### src/rtl/dmem_port_arbiter.sv
// Shares the single 16-bit data-memory port between the MEM stage and the interrupt unit,
// splitting 32-bit accesses into two beats and assembling 32-bit read data.
module dmem_port_arbiter #(
  parameter int ADDR_W = 12
) (
  input  logic              clk,
  input  logic              rst_n,
  input  logic              mem_req_in,
  input  logic              mem_we_in,
  input  logic              mem_wide_in,
  input  logic [ADDR_W-1:0] mem_addr_in,
  input  logic [31:0]       mem_wdata_in,
  input  logic              int_req_in,
  input  logic              int_we_in,
  input  logic              int_wide_in,
  input  logic [ADDR_W-1:0] int_addr_in,
  input  logic [31:0]       int_wdata_in,
  output logic              mem_gnt_out,
  output logic              int_gnt_out,
  output logic              mem_done_out,
  output logic              int_done_out,
  output logic [31:0]       rdata_out,
  output logic              stall_out,
  output logic [ADDR_W-1:0] dm_addr_out,
  output logic              dm_we_out,
  output logic [15:0]       dm_wdata_out,
  input  logic [15:0]       dm_rdata_in
);

  // state   | meaning
  // IDLE    | port free, arbitrating (INT over MEM), latching request fields
  // BEAT_LO | low half on the port
  // BEAT_HI | high half on the port at addr+1; read data of low beat arrives
  // WAIT_RD | last read beat arrives
  // FIN     | done pulse to owner, assembled read data presented
  typedef enum logic [2:0] {IDLE, BEAT_LO, BEAT_HI, WAIT_RD, FIN} state_t;

  state_t              state;
  logic                owner_int;
  logic                lat_we;
  logic                lat_wide;
  logic [ADDR_W-1:0]   lat_addr;
  logic [31:0]         lat_wdata;
  logic [31:0]         rdata_q;

  always_ff @(posedge clk or negedge rst_n) begin
    if (!rst_n) begin
      state     <= IDLE;
      owner_int <= 1'b0;
      lat_we    <= 1'b0;
      lat_wide  <= 1'b0;
      lat_addr  <= '0;
      lat_wdata <= '0;
      rdata_q   <= '0;
    end else begin
      case (state)
        IDLE: begin
          if (int_req_in) begin
            owner_int <= 1'b1;
            lat_we    <= int_we_in;
            lat_wide  <= int_wide_in;
            lat_addr  <= int_addr_in;
            lat_wdata <= int_wdata_in;
            rdata_q   <= '0;
            state     <= BEAT_LO;
          end else if (mem_req_in) begin
            owner_int <= 1'b0;
            lat_we    <= mem_we_in;
            lat_wide  <= mem_wide_in;
            lat_addr  <= mem_addr_in;
            lat_wdata <= mem_wdata_in;
            rdata_q   <= '0;
            state     <= BEAT_LO;
          end
        end
        BEAT_LO: begin
          if (lat_wide)     state <= BEAT_HI;
          else if (!lat_we) state <= WAIT_RD;
          else              state <= FIN;
        end
        BEAT_HI: begin
          if (!lat_we) rdata_q[15:0] <= dm_rdata_in;
          state <= lat_we ? FIN : WAIT_RD;
        end
        WAIT_RD: begin
          if (lat_wide) rdata_q[31:16] <= dm_rdata_in;
          else          rdata_q        <= {16'h0000, dm_rdata_in};
          state <= FIN;
        end
        FIN:     state <= IDLE;
        default: state <= IDLE;
      endcase
    end
  end

  logic in_beat;
  logic busy;

  assign in_beat = (state == BEAT_LO) || (state == BEAT_HI);
  assign busy    = (state != IDLE);

  // High beat wraps naturally at the top of the address space.
  assign dm_addr_out  = (state == BEAT_LO) ? lat_addr :
                        (state == BEAT_HI) ? lat_addr + ADDR_W'(1) : '0;
  assign dm_wdata_out = (state == BEAT_LO) ? lat_wdata[15:0] :
                        (state == BEAT_HI) ? lat_wdata[31:16] : 16'h0000;
  assign dm_we_out    = in_beat & lat_we;

  assign int_gnt_out  = busy & owner_int;
  assign mem_gnt_out  = busy & ~owner_int;
  assign int_done_out = (state == FIN) & owner_int;
  assign mem_done_out = (state == FIN) & ~owner_int;
  assign rdata_out    = (state == FIN) ? rdata_q : 32'h0;
  assign stall_out    = mem_req_in & ~mem_done_out;

endmodule
### config.mk
export PLATFORM = ihp-sg13g2
export DESIGN_NAME = dmem_port_arbiter
export DESIGN_NICKNAME = d
export VERILOG_FILES = /design/src/rtl/dmem_port_arbiter.sv
export SDC_FILE = /design/constraint.sdc
export NUM_CORES = 1
export LEC_CHECK = 0
export BUFFER_PORTS_ARGS = -buffer_cell sg13g2_buf_2
export CORE_UTILIZATION = 51
export CTS_CLUSTER_DIAMETER = 60
export DETAILED_ROUTE_END_ITERATION = 7
export HOLD_SLACK_MARGIN = 0.05
export PLACE_DENSITY_LB_ADDON = 0.08
export SYNTH_ARGS = -nofsm -noshare
export SYNTH_HDL_FRONTEND = slang
export SYNTH_SLANG_ARGS = --single-unit
### constraint.sdc
create_clock -name clk -period 1.6 [get_ports clk]
set_clock_uncertainty 0.2 [all_clocks]
set_input_delay 0.08 -clock clk [delete_from_list [all_inputs] [get_ports clk]]
set_output_delay 0.08 -clock clk [all_outputs]
set_load 0.01 [all_outputs]
==> results_dict.tcl, run 1 <==
set metrics [dict create \
    status "finished, violations left" \
    violations "max-fanout violations" \
    vias_per_cell 5.59 \
    min_period_over_period 0.986 \
    netSwitchingFraction 0.291 \
    final_cell_count_no_fill 925 \
    grt_pass1_vias 5052 \
    overflow 0 \
    die_area_um2 25800 \
    synth_most_common_cell "dfrbpq_1" \
    yosysSeqAreaShare 0.500 \
    vias 5174 \
    initial_core_util 0.531 \
    intPower_mw 6.14 \
    yosys-top-cells-area "dfrbpq_1, o21ai_1, a21oi_1, nand2_1, nor2b_1" \
    path_clk_slew_ps 30 \
    portBuffers 177 \
    route.metal3.wl_um 9030 \
    critPathKind "register to output pin" \
    synth_cells 544 \
    row_count 32 \
    min_period_ps 1580 \
    fin_ws_ps 22.5 \
    antenna_found_initial 0 \
    end_kind "output pin" \
    ant_nets 0 \
    rsz0062_at_grt "yes" \
    gp_congestion 0.586 \
    final_core_util 0.828 \
    drt_iter0_drc 391 \
    clk_path_buf_depth 2 \
    syn_to_final_growth_pct 56.0 \
    cts_tree "done" \
    ir_drop_uv 15300 \
    power_density_nw_per_um2 690 \
    grt_pass1_wl_um 33600 \
    synth_area_per_cell_um2 14.8 \
    grt_max_degree 17 \
    cts-buffers-inserted 17 \
    dr_wl_metal4_um 1170 \
    finalMaxSlewViolations 0 \
    clock_latency_ps 330 \
    n_antenna_cell 0 \
    synth_warnings 1 \
    leakagePower_nw 289 \
    synthTopCellsByCount "dfrbpq_1, nand2_1, o21ai_1, inv_1, a21oi_1" \
    synth_top_area_frac 0.500 \
    syn_nets 656 \
    finalWirelength_um 22500 \
    wl_metal2_um 12300 \
    ys.flop_type "dfrbpq_1" \
    power_switching_mw 2.52 \
    dieHeight_um 161 \
    netlist_area_um2 8040 \
    setup-violations-final 0 \
    cts.sinks 82 \
    cts_root_buffer "buf_4" \
    wl_per_cell_um 24.3 \
    worst_pin_slew_ps 301 \
    grt_usage 0.113 \
    dpl.cell_count 753 \
    firstDrtPassIters 5 \
    taps 0 \
    clock.fmax_mhz 634 \
    htree_levels 4 \
    dpl.hpwl_um 15000 \
    relSlewSlack 0.880 \
    reg2regPathDepth 5 \
    path_max_fanout 8 \
    synth_cell_types 29 \
    coreArea_um2 15200 \
    ys_seq_elements 82 \
    pwr-share-clk 0.155 \
    die_x_um 161 \
    finalHoldViolCount 0 \
    drv_fanout 1 \
    holdPathStages 2 \
    yosysTopAreaCell "dfrbpq_1" \
    maxCapViolCount 0 \
    nets 1025 \
    crit_required_ps 1320 \
    startpoint_type "register" \
    io_pins 178 \
    power_frac_comb 0.349 \
    post-route-drc-count 0 \
    seq_power_share 0.496 \
    dp_slack_ps 160 \
    hold_class "register to register" \
    layout-drive-gt1-share 0.259 \
    worstPathArrival_ps 1300 \
    finalSetupTns_ps 0 \
]
path summary, 6_finish.rpt:
kind / start / to / slack (ps)
min in group asynchronous: rst_n / lat_wdata[11]$_DFFE_PN0P_ / 260
hold / removal: lat_wdata[7]$_DFFE_PN0P_ / lat_wdata[7]$_DFFE_PN0P_ / 90
setup / recovery: state[1]$_DFFE_PN0P_ / dm_addr_out[7] / 20
max in group asynchronous: rst_n / lat_addr[8]$_DFFE_PN0P_ / 570
setup reg to reg: state[1]$_DFFE_PN0P_ / lat_wdata[28]$_DFFE_PN0P_ / 150
hold reg to reg: lat_wdata[7]$_DFFE_PN0P_ / lat_wdata[7]$_DFFE_PN0P_ / 90
state kept, by name (all words and copies together) (netlist names):
name / count
lat_we: 1
lat_wdata: 32
state: 3
owner_int: 1
lat_wide: 1
lat_addr: 12
rdata_q: 32
cell families after synthesis:
family | synth area share
DFF | 0.500
xor gates and xnor gates | 0.00542
muxes | 0.0113
AOI/OAI and AO/OA | 0.195
buffers and inverters | 0.0871
and+or+nand+nor | 0.202
critical path: stages (launching register included):
cell      delay (ps)
dfrbpq_2         230
nand2b_1         120
nor2_2           120
buf_2            110
buf_8             80
a21o_1           100
a21o_1           110
buf_2             90
routing by layer:
metal | up-vias | share of wire | track usage
Metal2 | 2353 | 0.55 | 0.304
Metal1 | 2617 | - | -
Metal5 | - | 0.000045 | 0
Metal3 | 202 | 0.40 | 0.161
Metal4 | 2 | 0.052 | 0.00298
power groups by stage:
stage / combinational, mW / clock (mW) / sequential [mW]
2_1_floorplan: 1.65 / 0 / 4.15
3_3_place_gp: 2.37 / 0 / 4.29
3_5_place_dp: 2.43 / 0 / 4.31
4_1_cts: 2.69 / 1.36 / 4.29
5_1_grt: 3.35 / 1.45 / 4.36
6_report: 3.02 / 1.35 / 4.30
cells in the final DEF, fill, tap and decap left out:
| master | synthesis | routed |
|---|---|---|
| xnor2_1 | 3 | 3 |
| nand3b_1 | 2 | 2 |
| and2_1 | 34 | 34 |
| o21ai_1 | 65 | 65 |
| nor3_1 | 5 | 3 |
| nor3_2 | 2 | 4 |
| a21oi_1 | 56 | 54 |
| a21o_1 | 4 | 4 |
| nand2_2 | 1 | 1 |
| or3_1 | 1 | 1 |
| nand2_1 | 67 | 67 |
| and3_1 | 2 | 2 |
| dfrbpq_2 | 0 | 7 |
| nor2_2 | 0 | 2 |
| a22oi_1 | 37 | 37 |
| nand3_1 | 5 | 5 |
| nor2b_2 | 1 | 2 |
| buf_1 | 24 | 81 |
| buf_4 | 2 | 2 |
| nand4_1 | 5 | 5 |
| and4_2 | 0 | 1 |
| dlygate4sd3_1 | 0 | 111 |
| nor2_1 | 12 | 10 |
| a21oi_2 | 1 | 3 |
| buf_8 | 1 | 25 |
| inv_1 | 57 | 71 |
| nand2b_1 | 3 | 3 |
| dfrbpq_1 | 82 | 75 |
| buf_2 | 18 | 193 |
| or2_1 | 2 | 2 |
| mux2_1 | 5 | 5 |
| nor2b_1 | 46 | 45 |
per-stage QoR:
stage,power [mW],hold WS [ps],area [µm²]
after floorplan,5.81,-24.4,8040
after global placement,6.66,53.3,9860
after detailed placement,6.74,53.2,9860
after CTS,8.34,81.6,12200
after global routing,9.16,69.3,12500
final,8.66,86.7,12500
timing repair:
action / in CTS / in global routing
hold buffers: 111 / 0
hold endpoints to repair: 109 / 0
pin swaps: 4 / 10
gates resized for setup: 12 / 26
setup buffers: 7 / 24
endpoints found under the setup margin: 51 / 51
final cells by class:
class | instances | area, µm²
clock buffer | 17 | 392
clock inverter | 14 | 76.2
fill | 559 | 2610
inverter | 57 | 310
multi-input combinational | 360 | 3360
sequential | 82 | 4030
timing repair buffer | 395 | 4380
(Power assumes the default switching activity.)
==> run 2, diff against run 1 <==
--- a/config.mk
+++ b/config.mk
@@ -7,10 +7,12 @@
 export LEC_CHECK = 0
 export BUFFER_PORTS_ARGS = -buffer_cell sg13g2_buf_2
 export CORE_UTILIZATION = 51
+export CTS_BUF_LIST = sg13g2_buf_4 sg13g2_buf_8 sg13g2_buf_16
 export CTS_CLUSTER_DIAMETER = 60
 export DETAILED_ROUTE_END_ITERATION = 7
 export HOLD_SLACK_MARGIN = 0.05
 export PLACE_DENSITY_LB_ADDON = 0.08
+export REMOVE_ABC_BUFFERS = 1
 export SYNTH_ARGS = -nofsm -noshare
 export SYNTH_HDL_FRONTEND = slang
 export SYNTH_SLANG_ARGS = --single-unit
==> results_dict.tcl, run 2 (synthesis results as in run 1) <==
set metrics [dict create \
    status "finished, violations left" \
    violations "max-fanout violations, negative setup slack" \
    io_pins 178 \
    cts_tree "done" \
    die_area_um2 25800 \
    min_period_over_period 1.08 \
    r2r-start "state[0]$_DFFE_PN0P_" \
    drv_fanout 1 \
    setup-violations-final 41 \
    critPathKind "register to output pin" \
    initial_core_util 0.531 \
    reg_top3 "lat_wdata: 32 flops, rdata_q: 32 flops, lat_addr: 12 flops" \
    end_kind "output pin" \
    path_clk_slew_ps 40 \
    reg2reg_setup_slack_ps 20 \
    cts_root_buffer "buf_4" \
    drt_iter0_drc 754 \
    route.metal3.wl_um 11500 \
    fin_area_um2 14300 \
    dp_slack_ps 147 \
    rsz0062_at_grt "yes" \
    clk_path_buf_depth 2 \
    finalWirelength_um 32400 \
    finalMaxSlewViolations 0 \
    power_density_nw_per_um2 733 \
    wl_metal2_um 15700 \
    r2r_end "lat_addr[1]$_DFFE_PN0P_" \
    hold_class "primary input to register" \
    dr_wl_metal4_um 5050 \
    fin_ws_ps -124 \
    syn_to_final_growth_pct 78.4 \
    critPathMaxStageDelay_ps 210 \
    layout-drive-gt1-share 0.271 \
    min_from "mem_wdata_in[16]" \
    dpl.hpwl_um 15000 \
    final_cell_mix "buf_2, dlygate4sd3_1, dfrbpq_1, inv_1, buf_1" \
    power.total_mw 10.5 \
    maxCapViolCount 0 \
    critPathTopFamily "buffers and inverters" \
    path_max_fanout 6 \
    dieHeight_um 161 \
    relSlewSlack 0.869 \
    gp_congestion 0.569 \
    min_delay_worst_endpoint "lat_wdata[16]$_DFFE_PN0P_" \
    worst_pin_slew_ps 329 \
    taps 0 \
    dpl.cell_count 754 \
    grt_pass1_wl_um 40000 \
    min_period_ps 1720 \
    crit_required_ps 1320 \
    row_count 32 \
    wl_per_cell_um 32.4 \
    overflow 0 \
    cts-buffers-inserted 17 \
    finalHoldViolCount 0 \
    crit_path_cell_trace "nand2b_2 -> nor2_2 -> buf_2 -> buf_8 -> buf_1 -> nand2_1 -> o21ai_1 -> buf_2" \
    antenna_found_initial 0 \
    vias_per_cell 6.42 \
    grt_max_degree 17 \
    grt_pass1_vias 5679 \
    post-route-drc-count 0 \
    holdPathStages 5 \
    portBuffers 177 \
    die_x_um 161 \
    grt_usage 0.134 \
    reg2regPathDepth 9 \
    ant_nets 0 \
    vias 6424 \
    clock_latency_ps 460 \
    final_core_util 0.947 \
    firstDrtPassIters 5 \
    final_cell_count_no_fill 1001 \
    startpoint_type "register" \
    clock.fmax_mhz 580 \
    cpMaxStageDelayCell "dfrbpq_2" \
    final_common_cell "buf_2" \
    worstPathArrival_ps 1440 \
    coreArea_um2 15200 \
    n_antenna_cell 0 \
    place_area_um2 9830 \
    leakagePower_nw 252 \
    path_common_cell "buf_2" \
    nets 1101 \
    cts.sinks 82 \
    critPathBufInv 4 \
    htree_levels 4 \
    ir_drop_uv 12100 \
]
==> run 2: cell count changes in the layout (fill, tap and decap cells not counted), sizes merged <==
cell / delta
buf: +6
dlygate4sd3: +70
==> run 2: per-layer routing <==
| layer | part of all wire | GRT usage |
|---|---|---|
| Metal2 | 0.49 | 0.374 |
| Metal3 | 0.36 | 0.177 |
| Metal4 | 0.16 | 0.0110 |
| Metal5 | 0.0028 | 0 |
==> run 2: how the worst max path moves through the flow <==
stage,startpoint,endpoint,cells past startpoint
final,state[2]$_DFFE_PN0P_,dm_addr_out[1],8
after global routing,lat_addr[1]$_DFFE_PN0P_,dm_addr_out[7],5
after CTS,state[2]$_DFFE_PN0P_,dm_addr_out[1],8
after detailed placement,state[1]$_DFFE_PN0P_,dm_wdata_out[13],7
after global placement,state[1]$_DFFE_PN0P_,dm_wdata_out[0],7
after floorplan,state[0]$_DFFE_PN0P_,rdata_q[0]$_DFFE_PN0P_,4
==> run 2: stage by stage <==
step                      setup TNS (ps)  hold WS, ps
after detailed placement               0         53.7
after global routing               -4810         42.0
after floorplan                   -18830        -24.4
after CTS                           -376         -319
final                              -1490         44.4
after global placement                 0         50.8
==> run 2: cell type report <==
| cell class | count | area, µm² |
|---|---|---|
| Sequential cell | 82 | 4040 |
| Multi-Input combinational cell | 360 | 3410 |
| Clock buffer | 17 | 740 |
| Clock inverter | 14 | 76.2 |
| Inverter | 57 | 310 |
| Fill cell | 281 | 806 |
| Timing Repair Buffer | 471 | 5770 |
==> run 2: power by group <==
group | switching, mW | internal, mW
clock network | 0.747 | 1.55
logic | 2.10 | 1.73
registers | 0.436 | 3.95
total | 3.29 | 7.23
==> run 2: worst register-to-register path, stage by stage, from the launching register on <==
cell,delay [ps]
dfrbpq_2,210
buf_8,80
buf_1,130
nor3_2,100
buf_2,110
nand2_2,90
buf_2,160
buf_1,170
nand2_1,100
o21ai_1,90
==> run 2: repair_timing <==
item                       in CTS  in global routing
setup buffers                  28                 15
setup endpoints to repair      64                114
resized for setup              42                 48
pin swaps                      14                 31
hold buffers                  164                 17
hold endpoints to repair      132                 59
==> run 3, diff against run 2 <==
--- a/config.mk
+++ b/config.mk
@@ -6,7 +6,7 @@
 export NUM_CORES = 1
 export LEC_CHECK = 0
 export BUFFER_PORTS_ARGS = -buffer_cell sg13g2_buf_2
-export CORE_UTILIZATION = 51
+export CORE_UTILIZATION = 46
 export CTS_BUF_LIST = sg13g2_buf_4 sg13g2_buf_8 sg13g2_buf_16
 export CTS_CLUSTER_DIAMETER = 60
 export DETAILED_ROUTE_END_ITERATION = 7
==> constraint.sdc (replaced) <==
create_clock -name clk -period 1.5 [get_ports clk]
set_clock_uncertainty 0.2 [all_clocks]
set_input_delay 0.075 -clock clk [delete_from_list [all_inputs] [get_ports clk]]
set_output_delay 0.075 -clock clk [all_outputs]
set_load 0.01 [all_outputs]
==> results_dict.tcl, run 3 (synthesis results as in run 1) <==
set metrics [dict create \
    initial_core_util 0.476 \
    path_clk_slew_ps 40 \
    antenna_found_initial 0 \
    cpMaxStageDelayCell "dfrbpq_2" \
    cts.sinks 82 \
    finalMaxSlewViolations 0 \
    min_period_over_period 1.10 \
    finalHoldViolCount 0 \
    critPathBufInv 5 \
    setup-violations-final 63 \
    crit_required_ps 1220 \
    wl_metal2_um 15400 \
    final_common_cell "buf_2" \
    layout-drive-gt1-share 0.265 \
    clock.fmax_mhz 607 \
    post-route-drc-count 0 \
    startpoint_type "register" \
    power_frac_comb 0.368 \
    die_area_um2 28000 \
    min_period_ps 1650 \
    rsz0062_at_grt "yes" \
    grt_pass1_wl_um 37900 \
    syn_to_final_growth_pct 84.3 \
    pwr-share-clk 0.215 \
    grt_pass1_vias 5625 \
    leakagePower_nw 322 \
    cts_root_buffer "buf_4" \
    taps 0 \
    worst_pin_slew_ps 327 \
    grt_usage 0.117 \
    route.metal3.wl_um 10100 \
    seq_power_share 0.417 \
    grt_max_degree 17 \
    vias_per_cell 5.65 \
    drt_iter0_drc 401 \
    firstDrtPassIters 5 \
    drv_fanout 1 \
    cts-buffers-inserted 17 \
    ir_drop_uv 23800 \
    reg_top3 "lat_wdata: 32 flops, rdata_q: 32 flops, lat_addr: 12 flops" \
    io_pins 178 \
    path_common_cell "buf_2" \
    fin_ws_ps -148 \
    end_kind "output pin" \
    power_density_nw_per_um2 745 \
    final_cell_mix "buf_2, dlygate4sd3_1, buf_1, dfrbpq_1, inv_1" \
    reg2regPathDepth 8 \
    critPathMaxStageDelay_ps 220 \
    worstPathArrival_ps 1370 \
    maxCapViolCount 0 \
    critPathTopFamily "buffers and inverters" \
    violations "max-fanout violations, negative setup slack" \
    ant_nets 0 \
    cts_tree "done" \
    path_max_fanout 6 \
    relSlewSlack 0.869 \
    fill_cells 500 \
    netSwitchingFraction 0.283 \
    dpl.hpwl_um 15000 \
    nets 1126 \
    dr_wl_metal4_um 1760 \
    crit_path_cell_trace "nand2b_1 -> nor2_2 -> buf_2 -> buf_2 -> buf_8 -> a22oi_1 -> inv_1 -> buf_2" \
    gp_congestion 0.578 \
    die_x_um 167 \
    intPower_mw 7.92 \
    n_antenna_cell 0 \
    portBuffers 177 \
    coreArea_um2 16900 \
    holdPathStages 5 \
    critPathKind "register to output pin" \
    vias 5795 \
    htree_levels 4 \
    finalWirelength_um 27300 \
    power_switching_mw 3.13 \
    overflow 0 \
    wl_per_cell_um 26.6 \
    hold_class "primary input to register" \
    cp_num_cells 8 \
    hold-worst-slack_ps 52.0 \
    clock_latency_ps 450 \
    final_core_util 0.877 \
    dieHeight_um 167 \
    power.total_mw 11.0 \
    clk_path_buf_depth 2 \
    row_count 34 \
    status "finished, violations left" \
]
run 3: cell types whose count changed in the layout (fill, tap and decap cells not counted), moves of 3 or more:
| cell | previous run | this run |
|---|---|---|
| buf_1 | 69 | 81 |
| dlygate4sd3_1 | 181 | 191 |
| buf_4 | 2 | 5 |
| buf_16 | 18 | 23 |
| buf_2 | 202 | 196 |
run 3: layer usage:
layer   GRT usage  vias up  share of wire
Metal1          -     2822              -
Metal2      0.324     2703           0.56
Metal3      0.160      266           0.37
Metal4    0.00310        4          0.065
Metal5          0        -        0.00037
run 3: path summary, 6_finish.rpt:
kind,start,end,slack (ps)
worst max-delay path,state[1]$_DFFE_PN0P_,dm_wdata_out[5],-150
worst min-delay path,mem_wdata_in[31],lat_wdata[31]$_DFFE_PN0P_,50
worst max register to register,state[2]$_DFFE_PN0P_,rdata_q[29]$_DFFE_PN0P_,70
worst min register to register,lat_wdata[20]$_DFFE_PN0P_,lat_wdata[20]$_DFFE_PN0P_,90
max in group asynchronous,rst_n,lat_wdata[7]$_DFFE_PN0P_,610
min in group asynchronous,rst_n,rdata_q[3]$_DFFE_PN0P_,130
run 3: timing repair:
action | 4_1_cts | 5_1_grt
cloned | 0 | 0
hold endpoints to repair | 153 | 22
setup buffers | 39 | 11
pin swaps | 23 | 20
endpoints found under the setup margin | 64 | 98
gates resized for setup | 57 | 44
hold buffers | 168 | 23
run 3: final cells by class:
| type | count | area [µm²] | share of cell area |
|---|---|---|---|
| clock inverter | 14 | 76.2 | 0.00514 |
| clock buffer | 17 | 740 | 0.0500 |
| inverter | 57 | 312 | 0.0211 |
| timing repair buffer | 496 | 6260 | 0.423 |
| sequential | 82 | 4040 | 0.272 |
| multi-input combinational | 360 | 3390 | 0.229 |
run 3: stage by stage:
stage	setup TNS, ps	setup slack (ps)	instances	cell area (µm²)
after floorplan	-31310	-510	499	7650
after global placement	0	153	762	9900
after detailed placement	0	49.6	763	9910
after CTS	-6130	-143	997	14100
after global routing	-11450	-246	1026	14800
final	-5310	-148	1026	14800
run 3: worst register-to-register path, delay by kind of cell, from the launching register on:
| family | cells | stage delay [ps] |
|---|---|---|
| and+or+nand+nor | 1 | 140 |
| AOI/OAI and AO/OA | 2 | 220 |
| DFF | 1 | 200 |
| buffers and inverters | 5 | 580 |
run 3: power groups by stage:
stage | Combinational, mW | Sequential (mW) | Clock (mW)
5_1_grt | 4.41 | 4.66 | 2.51
6_report | 4.07 | 4.60 | 2.38
2_1_floorplan | 1.45 | 4.50 | 0
3_3_place_gp | 2.55 | 4.58 | 0
4_1_cts | 3.44 | 4.56 | 2.40
3_5_place_dp | 2.64 | 4.60 | 0
